<file path="config.mk">
export PLATFORM = asap7
export DESIGN_NAME = wave_capture_ctrl
export DESIGN_NICKNAME = d
export VERILOG_FILES = /design/src/rtl/wave_capture_ctrl.sv
export SDC_FILE = /design/constraint.sdc
export NUM_CORES = 1
export LEC_CHECK = 0
export ABC_CLOCK_PERIOD_IN_PS = 515
export BUFFER_PORTS_ARGS = -buffer_cell BUFx2_ASAP7_75t_R
export CORE_ASPECT_RATIO = 1.4
export CORE_MARGIN = 2
export CORE_UTILIZATION = 56
export CORNER = WC
export DETAILED_ROUTE_END_ITERATION = 12
export PLACE_DENSITY = 0.83
export SETUP_SLACK_MARGIN = 20.0
export SYNTH_ARGS = -nofsm -noshare
export SYNTH_HDL_FRONTEND = slang
export SYNTH_SLANG_ARGS = --single-unit
</file>
<file path="constraint.sdc">
# times in ps, capacitances in fF
create_clock -name clk -period 515 [get_ports clk]
set_input_delay 25.75 -clock clk [delete_from_list [all_inputs] [get_ports clk]]
set_output_delay 25.75 -clock clk [all_outputs]
set_load 1 [all_outputs]
</file>
<file path="src/rtl/wave_capture_ctrl.sv">
`default_nettype none
// ============================================================================
//  Module      : wave_capture_ctrl
//  Description : Captures 256 offset-binary samples into the half of a
//                double-buffered sample RAM that the display is not reading.
//                Capture starts on a negative-to-non-negative zero crossing,
//                or is forced after ARM_TIMEOUT samples without one.
//  Revision    : 1.0 - initial release
// ============================================================================
module wave_capture_ctrl #(
    parameter int ARM_TIMEOUT = 1024
) (
    input  logic        clk,
    input  logic        reset,
    input  logic        new_sample_ready,
    input  logic [15:0] new_sample_in,
    input  logic        wave_display_idle,
    output logic [8:0]  write_address,
    output logic        write_enable,
    output logic [7:0]  write_sample,
    output logic        read_index
);

    localparam int                 c_ARM_W    = $clog2(ARM_TIMEOUT) + 1;
    localparam logic [c_ARM_W-1:0] c_ARM_LAST = c_ARM_W'(ARM_TIMEOUT - 1);
    localparam logic [c_ARM_W-1:0] c_ARM_ONE  = c_ARM_W'(1);

    typedef enum logic [1:0] {
        ST_ARMED  = 2'd0,
        ST_ACTIVE = 2'd1,
        ST_WAIT   = 2'd2
    } state_t;

    state_t               r_state;
    state_t               w_state_next;
    logic [15:0]          r_prev_sample;
    logic [c_ARM_W-1:0]   r_arm_count;
    logic [c_ARM_W-1:0]   w_arm_count_next;
    logic [7:0]           r_sample_count;
    logic [7:0]           w_sample_count_next;
    logic                 r_read_index;
    logic                 w_read_index_next;
    logic                 w_do_write;
    logic [7:0]           w_index;
    logic                 w_trigger;
    logic [8:0]           r_write_address;
    logic                 r_write_enable;
    logic [7:0]           r_write_sample;

    // Rising zero crossing: previous sample negative, current non-negative.
    assign w_trigger = new_sample_ready & r_prev_sample[15] & ~new_sample_in[15];

    // Next-state, counter and write-request decode.
    always_comb begin
        w_state_next        = r_state;
        w_arm_count_next    = r_arm_count;
        w_sample_count_next = r_sample_count;
        w_read_index_next   = r_read_index;
        w_do_write          = 1'b0;
        w_index             = r_sample_count;
        case (r_state)
            ST_ARMED: begin
                if (new_sample_ready) begin
                    if (w_trigger || (r_arm_count == c_ARM_LAST)) begin
                        w_do_write          = 1'b1;
                        w_index             = 8'd0;
                        w_sample_count_next = 8'd1;
                        w_arm_count_next    = '0;
                        w_state_next        = ST_ACTIVE;
                    end else begin
                        w_arm_count_next = r_arm_count + c_ARM_ONE;
                    end
                end
            end
            ST_ACTIVE: begin
                if (new_sample_ready) begin
                    w_do_write          = 1'b1;
                    w_index             = r_sample_count;
                    // Incrementing past 255 wraps to 0 as the capture ends.
                    w_sample_count_next = r_sample_count + 8'd1;
                    if (r_sample_count == 8'hFF) begin
                        w_state_next = ST_WAIT;
                    end
                end
            end
            ST_WAIT: begin
                // Swap buffers only here, so no write is ever in flight.
                if (wave_display_idle) begin
                    w_read_index_next = ~r_read_index;
                    w_arm_count_next  = '0;
                    w_state_next      = ST_ARMED;
                end
            end
            default: begin
                w_arm_count_next = '0;
                w_state_next     = ST_ARMED;
            end
        endcase
    end

    // State, counters, sample history and registered RAM write port.
    always_ff @(posedge clk) begin
        if (reset) begin
            r_state         <= ST_ARMED;
            r_prev_sample   <= 16'd0;
            r_arm_count     <= '0;
            r_sample_count  <= 8'd0;
            r_read_index    <= 1'b0;
            r_write_enable  <= 1'b0;
            r_write_address <= 9'd0;
            r_write_sample  <= 8'd0;
        end else begin
            r_state        <= w_state_next;
            r_arm_count    <= w_arm_count_next;
            r_sample_count <= w_sample_count_next;
            r_read_index   <= w_read_index_next;
            r_write_enable <= w_do_write;
            if (new_sample_ready) begin
                r_prev_sample <= new_sample_in;
            end
            if (w_do_write) begin
                r_write_address <= {~r_read_index, w_index};
                r_write_sample  <= {~new_sample_in[15], new_sample_in[14:8]};
            end
        end
    end

    assign write_address = r_write_address;
    assign write_enable  = r_write_enable;
    assign write_sample  = r_write_sample;
    assign read_index    = r_read_index;

endmodule
`default_nettype wire
</file>
==> results of run 1 <==
==> worst reg2reg max path, stage delays in order, from the launching register on <==
cell	delay, ps
DFFHQNx1_ASAP7_75t_R	106
OR4x1_ASAP7_75t_R	69
OR5x1_ASAP7_75t_R	93
AO31x2_ASAP7_75t_R	64
BUFx3_ASAP7_75t_R	57
NAND2x1_ASAP7_75t_R	23
AND3x1_ASAP7_75t_R	39
==> power groups by stage <==
stage	sequential, µW	combinational [µW]	clock [µW]
6_report	77.0	14.3	33.9
4_1_cts	77.0	14.4	34.6
2_1_floorplan	80.3	10.7	0
5_1_grt	77.2	15.1	37.0
3_3_place_gp	80.3	13.1	0
3_5_place_dp	80.3	13.2	0
==> path summary, 6_finish.rpt <==
| check | start | to | cells past startpoint |
|---|---|---|---|
| max | r_arm_count[1] | r_sample_count[0] | 6 |
| min | new_sample_in[12] | write_sample[4] | 3 |
| max reg2reg | r_arm_count[1] | r_sample_count[0] | 6 |
| min reg2reg | write_address[6] | write_address[6] | 3 |
==> cell usage after synthesis <==
cell | instances | area share, %
NAND2x1_ASAP7_75t_R | 21 | 6.3
AND4x1_ASAP7_75t_R | 3 | 1.0
BUFx3_ASAP7_75t_R | 1 | 0.30
BUFx2_ASAP7_75t_R | 17 | 4.2
AND3x1_ASAP7_75t_R | 11 | 3.3
AO21x1_ASAP7_75t_R | 7 | 2.1
OR3x1_ASAP7_75t_R | 11 | 3.3
AND2x2_ASAP7_75t_R | 8 | 2.4
NOR3x1_ASAP7_75t_R | 1 | 0.55
OR2x2_ASAP7_75t_R | 6 | 1.8
AO31x2_ASAP7_75t_R | 1 | 0.80
NOR2x1_ASAP7_75t_R | 19 | 5.7
OAI21x1_ASAP7_75t_R | 4 | 1.6
OR5x1_ASAP7_75t_R | 5 | 2.0
XNOR2x2_ASAP7_75t_R | 1 | 0.55
INVx1_ASAP7_75t_R | 37 | 5.5
BUFx6f_ASAP7_75t_R | 1 | 0.50
DFFHQNx1_ASAP7_75t_R | 41 | 41
BUFx4f_ASAP7_75t_R | 1 | 0.40
OA211x2_ASAP7_75t_R | 14 | 5.6
OA21x2_ASAP7_75t_R | 7 | 2.4
XOR2x2_ASAP7_75t_R | 1 | 0.55
AOI21x1_ASAP7_75t_R | 13 | 5.2
OR4x1_ASAP7_75t_R | 8 | 2.8
==> flip-flops by register name, summed over array words and instances, names as in the netlist <==
register        count
write_enable        1
r_arm_count        11
read_index          1
r_sample_count      8
write_address       9
write_sample        8
r_state             2
r_prev_sample       1
==> area by class of cell <==
| class | instances | area, µm² | share of cell area (%) |
|---|---|---|---|
| multi-input combinational | 141 | 14.0 | 41.8 |
| clock buffer | 7 | 0.554 | 1.65 |
| inverter | 37 | 1.62 | 4.83 |
| timing repair buffer | 48 | 3.59 | 10.7 |
| tap | 62 | 1.81 | 5.39 |
| sequential | 41 | 12.0 | 35.7 |
==> kinds of logic after synthesis <==
family          synth area share (%)
buf+inv                         11.0
compound gates                  17.7
xor+xnor                        1.10
flops                           41.0
simple gates                    29.2
==> metrics by stage <==
step                      util [%]  power, µW
after CTS                     66.2        126
after global routing          66.2        129
final                         66.2        125
after floorplan                  -       91.0
after detailed placement      63.6       93.5
after global placement        63.6       93.4
==> routing by layer <==
layer	global-route usage, %	up-vias
M7	0	-
M6	0	0
M5	1.93	0
M4	1.78	27
M3	10.3	85
M2	9.25	1033
M1	-	849
==> repair_timing <==
| action | in CTS | in global routing |
|---|---|---|
| endpoints found under the hold margin | 8 | 0 |
| hold buffers | 11 | 0 |
| resized for setup | 0 | 0 |
==> flow_summary_export.csv, run 1 <==
group,metric,value,unit
finish,mostFrequentLayoutCell,"BUFx2_ASAP7_75t_R",
yosys,seq_area_frac_synth,41.0,%
clocking,cts_htree_levels,2,
yosys,post_synth_num_cell_types,24,
finish,finalNonFillerCells,336,
hold_path,min_path_type,"primary input to flip-flop",
sta,setup_ws,43.0,ps
pwr,power.leakage,0.428,µW
route,detailroute.wirelength.m4,31,µm
yosys,instance_count_of_the_mapped_netlist,239,
yosys,avgSynthCellArea,0.122,µm²
place,gp_routability_congestion,0.534,
route,wirelength_m2,171,µm
global_routing,grt_start_max_net_pins,21,
setup_path,crit_path_max_incr_delay,106,ps
clocking,count_of_clock_tree_sinks,41,
pwr,cellInternalPower,94.7,µW
global_routing,total_track_usage,4.82,%
sta,fin_skew,7.64,ps
pwr,max-vdd-ir-drop,0.000846,V
finish,drive_gt1_share,33.9,%
finish,finish.instance_area,33.5,µm²
sta,hold-worst-slack,15.0,ps
setup_path,timing.critical_path.cells,"OR4x1, OR5x1, AO31x2, BUFx3, NAND2x1, AND3x1",
global_routing,first_global_vias,1932,
clocking,cts.repair_timing.setup_buffer_count,0,
floorplanning,dieArea,127,µm²
pwr,share_comb_of_total_power,11.5,%
pwr,psw,30.1,µW
sta,max_slew_margin,50.1,%
sta,timing.final.max_slew_violations,0,
yosys,yosys_register_bits,41,
setup_path,crit_family,"simple AND/OR/NAND/NOR gates",
yosys,syn-cell-area,29.2,µm²
place,port-buffer-count,30,
yosys,synth_nets,259,
route,drtPass1Iterations,3,
route,route.vias.total,1994,
floorplanning,core_region_area,50.6,µm²
setup_path,cp-end-kind,"flip-flop",
route,post_route_ant_nets,0,
finish,nets,294,
job,max_capacitance_violation_count,0,
clocking,tritoncts,"built",
route,drt_drc_violations_left,0,
route,m3_length,257,µm
sta,period_needed,472,ps
setup_path,worst-path-max-fanout,12,
global_routing,gr-total-overflow,0,
clocking,cts_made_buffers,5,
route,dr.first_iter.drc_count,58,
setup_path,worst-r2r-setup-slack,43,ps
route,dr.max_layer_used,"M5",
floorplanning,die_height,12.5,µm
place,cell_count_post_placement,318,
finish,mostFrequentLayoutCells,"BUFx2_ASAP7_75t_R, DFFHQNx1_ASAP7_75t_R, INVx1_ASAP7_75t_R, NAND2x1_ASAP7_75t_R, NOR2x1_ASAP7_75t_R",
clocking,cts.clk_slew.worst_paths,53,ps
yosys,ys.warnings.count,1,
status,run_status,"finished clean",
sta,worst-slew-pin-transition,160,ps
setup_path,worstPathBufferInverterCount,1,
pwr,power.sequential.fraction,61.5,%
finish,num_antenna_cells,0,
place,place_area,32.2,µm²
setup_path,crit_slowest_cell,"DFFHQNx1_ASAP7_75t_R",
pwr,powerDensity,3730,nW/µm²
floorplanning,chipWidth,10.1,µm
clocking,library_cell_used_as_clock_root_buffer,"BUFx2_ASAP7_75t_R",
sta,tns,0,ps
sta,grt_setup_unrepaired,"false",
route,drt-wirelength-per-cell,1.44,µm
setup_path,required_time_at_the_worst_slack_endpoint,573,ps
pwr,clockPowerShare,27.0,%
sta,report.final.hold_viol_count,0,
route,finalWirelength,484,µm
setup_path,cp_data_arrival_time,530,ps
route,vias_per_cell,5.93,
floorplanning,start_util,57.6,%
pwr,power.share.switching,24.1,%
sta,clock.fmax,2120,MHz
sta,fin_crit_sh,91.7,%
global_routing,wire_length_of_the_first_global_routing_pass,821,µm
finish,syn_to_final_growth,14.9,%
clocking,clockBufferDepth,2,
setup_path,critPathKind,"flip-flop to flip-flop",
floorplanning,floorplan.rows,31,
clocking,clkLatencyLatePin,79,ps
floorplanning,ioPinCount,39,
place,dp_hpwl,368,µm
place,dp_worst_setup_slack,51.9,ps
finish,final.fill_count,292,
setup_path,worst_setup_path_start_kind,"flip-flop",
sta,finalSetupViolCount,0,
(Power assumes the default switching activity.)
==> run 2: changes to the inputs <==
--- a/config.mk
+++ b/config.mk
@@ -6,7 +6,7 @@
 export NUM_CORES = 1
 export LEC_CHECK = 0
 export ABC_CLOCK_PERIOD_IN_PS = 515
-export BUFFER_PORTS_ARGS = -buffer_cell BUFx2_ASAP7_75t_R
+export BUFFER_PORTS_ARGS = -buffer_cell BUFx4_ASAP7_75t_R
 export CORE_ASPECT_RATIO = 1.4
 export CORE_MARGIN = 2
 export CORE_UTILIZATION = 56
==> run 2 against run 1 <==
  * Die area unchanged
  * Largest cell class unchanged
  * Non-clock buffer count unchanged
  * Hold slack got worse by 3.3 ps
  * Sequential share of layout area decreased by 1.2 points
  * Utilization increased by 2.3 points
  * Cell area increased by 3.5%
==> flow_summary_export.csv, run 2 (synthesized netlist as in run 1, its figures left out) <==
group,metric,value,unit
sta,report.final.hold_viol_count,0,
place,port-buffer-count,30,
pwr,max-vdd-ir-drop,0.00117,V
sta,finalSetupViolCount,0,
setup_path,critPathKind,"flip-flop to flip-flop",
finish,finish.instance_area,34.7,µm²
route,route.vias.total,2024,
floorplanning,start_util,57.6,%
route,finalWirelength,492,µm
finish,final.fill_count,280,
setup_path,worst-path-max-fanout,12,
clocking,cts_htree_levels,2,
sta,fin_crit_sh,91.0,%
pwr,powerDensity,3920,nW/µm²
status,run_status,"finished clean",
sta,clock.fmax,2130,MHz
hold_path,min_path_type,"primary input to flip-flop",
clocking,clockBufferDepth,2,
pwr,design_power_total,136,µW
sta,timing.final.max_slew_violations,0,
floorplanning,chipWidth,10.1,µm
finish,most_flop_heavy_register,"r_arm_count",
setup_path,crit_family,"simple AND/OR/NAND/NOR gates",
finish,mostFrequentLayoutCell,"DFFHQNx1_ASAP7_75t_R",
route,drt_drc_violations_left,0,
clocking,count_of_clock_tree_sinks,41,
setup_path,worst-r2r-setup-slack,46,ps
floorplanning,ioPinCount,39,
sta,max_slew_margin,50.5,%
job,max_capacitance_violation_count,0,
route,drt-wirelength-per-cell,1.46,µm
setup_path,crit_slowest_cell,"DFFHQNx1_ASAP7_75t_R",
setup_path,crit_path_max_incr_delay,103,ps
sta,grt_setup_unrepaired,"false",
clocking,cts_made_buffers,5,
global_routing,gr-total-overflow,0,
clocking,clkLatencyLatePin,82,ps
finish,drive_gt1_share,34.2,%
clocking,library_cell_used_as_clock_root_buffer,"BUFx2_ASAP7_75t_R",
route,drtPass1Iterations,4,
floorplanning,dieArea,127,µm²
sta,worst-slew-pin-transition,158,ps
finish,syn_to_final_growth,19.0,%
floorplanning,die_height,12.5,µm
floorplanning,core_region_area,50.6,µm²
sta,hold-worst-slack,11.8,ps
finish,mostFrequentLayoutCells,"DFFHQNx1_ASAP7_75t_R, INVx1_ASAP7_75t_R, BUFx4_ASAP7_75t_R, NAND2x1_ASAP7_75t_R, BUFx2_ASAP7_75t_R",
place,place_area,33.0,µm²
setup_path,cp-end-kind,"flip-flop",
route,dr.first_iter.drc_count,47,
setup_path,timing.critical_path.cells,"OR4x1, OR5x1, AO31x2, BUFx6f, NAND2x1, AND3x1",
floorplanning,floorplan.rows,31,
clocking,tritoncts,"built",
global_routing,grt_start_max_net_pins,22,
global_routing,wire_length_of_the_first_global_routing_pass,812,µm
global_routing,total_track_usage,4.80,%
route,post_route_ant_nets,0,
setup_path,required_time_at_the_worst_slack_endpoint,577,ps
finish,num_antenna_cells,0,
place,dp_hpwl,367,µm
route,vias_per_cell,6.01,
sta,fin_skew,10.2,ps
place,gp_routability_congestion,0.530,
clocking,cts.repair_timing.setup_buffer_count,0,
finish,nets,294,
sta,tns,0,ps
sta,period_needed,469,ps
setup_path,cp_data_arrival_time,531,ps
clocking,cts.clk_slew.worst_paths,60,ps
finish,largest_reg_flops,11,
pwr,power.leakage,0.478,µW
setup_path,worst_setup_path_start_kind,"flip-flop",
global_routing,first_global_vias,1959,
setup_path,worstPathBufferInverterCount,1,
run 2: worst register-to-register path: stages (launching register included):
cell and delay, ps:
DFFHQNx1_ASAP7_75t_R 103, OR4x1_ASAP7_75t_R 71, OR5x1_ASAP7_75t_R 94, AO31x2_ASAP7_75t_R 66, BUFx6f_ASAP7_75t_R 55, NAND2x1_ASAP7_75t_R 22
AND3x1_ASAP7_75t_R 38
run 2: path summary, 6_finish.rpt:
| check | start | end | cells after the start |
|---|---|---|---|
| worst min-delay path | reset | r_sample_count[1] | 3 |
| worst max register to register | r_arm_count[2] | r_sample_count[0] | 6 |
| worst max-delay path | r_arm_count[2] | r_sample_count[0] | 6 |
| worst min register to register | write_address[6] | write_address[6] | 3 |
run 2: what timing repair did:
action                                 in CTS  in global routing
hold buffers                               11                  1
resized for setup                           0                  0
endpoints found under the hold margin      21                  1
run 2: where the power goes:
group          internal (µW)  switching, µW  leakage [µW]  total (µW)
Clock                   19.6           23.7        0.0127        43.3
Combinational           8.16           7.22         0.361        15.7
Sequential              75.7           1.12         0.104        77.0
Total                    104           32.0         0.478         136
run 2: area by class of cell:
| cell class | instances | area [µm²] | area share [%] |
|---|---|---|---|
| clock buffers | 8 | 0.802 | 2.31 |
| inverters | 37 | 1.62 | 4.66 |
| flip-flops and latches | 41 | 12.0 | 34.4 |
| multi-input cells | 141 | 14.0 | 40.4 |
| repair buffers | 48 | 4.52 | 13.0 |
| well taps | 62 | 1.81 | 5.21 |
run 2: metrics by stage:
| step | std cells | setup WS (ps) | utilization [%] |
|---|---|---|---|
| floorplan | 239 | 48.2 | - |
| global placement | 317 | 59.2 | 65.3 |
| detailed placement | 317 | 57.1 | 65.3 |
| CTS | 336 | 49.2 | 68.4 |
| global route | 337 | 35.6 | 68.6 |
| finish | 337 | 46.3 | 68.6 |
run 2: layer usage:
layer	global-route usage (%)	routed length, µm	vias to the layer above
M2	8.92	169	1059
M5	2.41	23	0
M6	0	0	0
M3	10.1	269	87
M4	1.82	29	28
M1	-	-	850
M7	0	0	-
==> run 3: changes to the inputs <==
--- a/config.mk
+++ b/config.mk
@@ -7,9 +7,11 @@
 export LEC_CHECK = 0
 export ABC_CLOCK_PERIOD_IN_PS = 515
 export BUFFER_PORTS_ARGS = -buffer_cell BUFx4_ASAP7_75t_R
+export CELL_PAD_IN_SITES_DETAIL_PLACEMENT = 1
+export CELL_PAD_IN_SITES_GLOBAL_PLACEMENT = 1
 export CORE_ASPECT_RATIO = 1.4
 export CORE_MARGIN = 2
-export CORE_UTILIZATION = 56
+export CORE_UTILIZATION = 44
 export CORNER = WC
 export DETAILED_ROUTE_END_ITERATION = 12
 export PLACE_DENSITY = 0.83
==> run 3 against run 2 <==
  * Cell area is 1.2% lower
  * Sequential cell count stayed put
  * Sequential share of layout area up 0.42 points
  * Clock power decreased by 21%
  * Non-clock buffer count is 4 lower
  * Maximum frequency fell by 2.8%
  * Clock-buffer cell count shrank 1
  * Die area is 17% higher
  * Global-route usage barely moved
  * First-iteration DRC count shrank 13%
  * Critical endpoint is now r_sample_count[5]
  * Highest routed layer unchanged
==> flow_summary_export.csv, run 3 (synthesized netlist as in run 1, its figures left out) <==
group,metric,value,unit
status,run_status,"finished clean",
sta,fin_crit_sh,93.7,%
route,drtPass1Iterations,3,
route,post_route_ant_nets,0,
sta,worst-slew-pin-transition,164,ps
place,port-buffer-count,30,
route,dr.first_iter.drc_count,41,
floorplanning,chipWidth,10.9,µm
floorplanning,start_util,45.4,%
clocking,cts_made_buffers,5,
place,dp_hpwl,408,µm
setup_path,crit_family,"simple AND/OR/NAND/NOR gates",
setup_path,cp-end-kind,"flip-flop",
setup_path,required_time_at_the_worst_slack_endpoint,595,ps
sta,tns,0,ps
route,wirelength_m2,203,µm
setup_path,timing.critical_path.cells,"OR4x1, OR5x1, AO31x2, BUFx3, OA211x2, AO21x1",
place,dp_worst_setup_slack,41.1,ps
pwr,psw,30.9,µW
clocking,cts_htree_levels,2,
setup_path,cp_data_arrival_time,562,ps
setup_path,worstPathBufferInverterCount,1,
pwr,power.leakage,0.463,µW
clocking,tritoncts,"built",
floorplanning,ioPinCount,39,
pwr,power.share.switching,24.4,%
sta,max_slew_margin,48.8,%
clocking,clkLatencyLatePin,80,ps
finish,num_antenna_cells,0,
clocking,count_of_clock_tree_sinks,41,
hold_path,hold_path_startpoint,"new_sample_in[15]",
place,gp_routability_congestion,0.508,
clocking,library_cell_used_as_clock_root_buffer,"BUFx2_ASAP7_75t_R",
clocking,cts.clk_slew.worst_paths,55,ps
setup_path,worst-path-max-fanout,20,
setup_path,worst_setup_path_start_kind,"flip-flop",
setup_path,crit_path_max_incr_delay,108,ps
route,detailroute.wirelength.m4,22,µm
sta,setup_ws,32.6,ps
sta,clock.fmax,2070,MHz
setup_path,critPathKind,"flip-flop to flip-flop",
sta,finalSetupViolCount,0,
setup_path,cp.depth,6,
pwr,clockPowerShare,27.1,%
setup_path,ff2ff_path_depth,6,
global_routing,grt_start_max_net_pins,22,
route,finalWirelength,563,µm
setup_path,worst_r2r_startpoint,"r_arm_count[1]",
floorplanning,core_region_area,64.3,µm²
global_routing,gr-total-overflow,0,
sta,period_needed,482,ps
route,drt_drc_violations_left,0,
route,m3_length,314,µm
finish,nets,290,
setup_path,rr_endpoint,"r_sample_count[5]",
setup_path,crit_slowest_cell,"DFFHQNx1_ASAP7_75t_R",
sta,fin_skew,7.91,ps
pwr,share_comb_of_total_power,12.2,%
clocking,clockBufferDepth,2,
sta,grt_setup_unrepaired,"false",
global_routing,wire_length_of_the_first_global_routing_pass,935,µm
pwr,powerDensity,3700,nW/µm²
floorplanning,die_height,13.6,µm
finish,mostFrequentLayoutCells,"DFFHQNx1_ASAP7_75t_R, INVx1_ASAP7_75t_R, BUFx4_ASAP7_75t_R, NAND2x1_ASAP7_75t_R, NOR2x1_ASAP7_75t_R",
floorplanning,floorplan.rows,35,
sta,timing.final.max_slew_violations,0,
pwr,cellInternalPower,95.6,µW
route,route.vias.total,2050,
route,vias_per_cell,6.03,
hold_path,min_path_type,"primary input to flip-flop",
floorplanning,dieArea,148,µm²
pwr,power.sequential.fraction,60.7,%
global_routing,total_track_usage,4.78,%
clocking,cts.repair_timing.setup_buffer_count,0,
route,drt-wirelength-per-cell,1.66,µm
pwr,max-vdd-ir-drop,0.000993,V
global_routing,first_global_vias,2063,
setup_path,worst-r2r-setup-slack,33,ps
finish,most_flop_heavy_register,"r_arm_count",
finish,utilization,53.3,%
job,max_capacitance_violation_count,0,
sta,hold-worst-slack,10.2,ps
finish,largest_reg_flops,11,
sta,report.final.hold_viol_count,0,
hold_path,worstHoldEndpoint,"write_sample[7]",
finish,syn_to_final_growth,17.5,%
finish,drive_gt1_share,33.0,%
finish,mostFrequentLayoutCell,"DFFHQNx1_ASAP7_75t_R",
hold_path,worst_hold_depth,3,
-- run 3: power by group through the flow --
| stage | sequential [µW] | combinational, µW | clock [µW] |
|---|---|---|---|
| 5_1_grt | 77.2 | 16.3 | 37.1 |
| 4_1_cts | 77.1 | 15.5 | 35.1 |
| 6_report | 77.0 | 15.5 | 34.4 |
| 3_3_place_gp | 80.3 | 14.2 | 0 |
| 2_1_floorplan | 80.3 | 10.7 | 0 |
| 3_5_place_dp | 80.3 | 14.4 | 0 |
-- run 3: through the flow --
| stage | instance area [µm²] | power [µW] | instances |
|---|---|---|---|
| 2_1_floorplan | 29.2 | 91.0 | 239 |
| 3_3_place_gp | 32.9 | 94.5 | 322 |
| 3_5_place_dp | 32.9 | 94.7 | 322 |
| 4_1_cts | 34.3 | 128 | 340 |
| 5_1_grt | 34.3 | 131 | 340 |
| 6_report | 34.3 | 127 | 340 |
-- run 3: worst min-delay path, stage by stage --
cell and delay (ps):
BUFx4_ASAP7_75t_R 28, INVx1_ASAP7_75t_R 15, OA211x2_ASAP7_75t_R 48
-- run 3: how the worst max path moves through the flow --
| stage | slack [ps] | to | from |
|---|---|---|---|
| 2_1_floorplan | 48 | write_address[8] | r_arm_count[0] |
| 3_3_place_gp | 45 | r_sample_count[5] | r_arm_count[1] |
| 3_5_place_dp | 41 | r_sample_count[5] | r_arm_count[1] |
| 4_1_cts | 32 | r_sample_count[5] | r_arm_count[1] |
| 5_1_grt | 23 | r_sample_count[5] | r_arm_count[1] |
| 6_report | 33 | r_sample_count[5] | r_arm_count[1] |
-- run 3: per-layer routing --
layer  GRT usage, %  share of wire [%]  up-vias
M7                0                  0        -
M1                -                  -      841
M6                0                  0        0
M4             1.51                3.9       27
M3             11.3                 56       56
M5             1.85                4.1        0
M2             8.40                 36     1126
-- run 3: repair_timing --
action | 4_1_cts | 5_1_grt
hold buffers | 11 | 0
hold endpoints to repair | 19 | 0
gates resized for setup | 0 | 0
-- run 3: layout make-up --
type / instances / area, µm²
fill: 461 / 30.0
timing repair buffer: 44 / 4.11
clock buffer: 7 / 0.554
sequential: 41 / 12.0
inverter: 37 / 1.62
multi-input combinational: 141 / 14.0
tap: 70 / 2.04
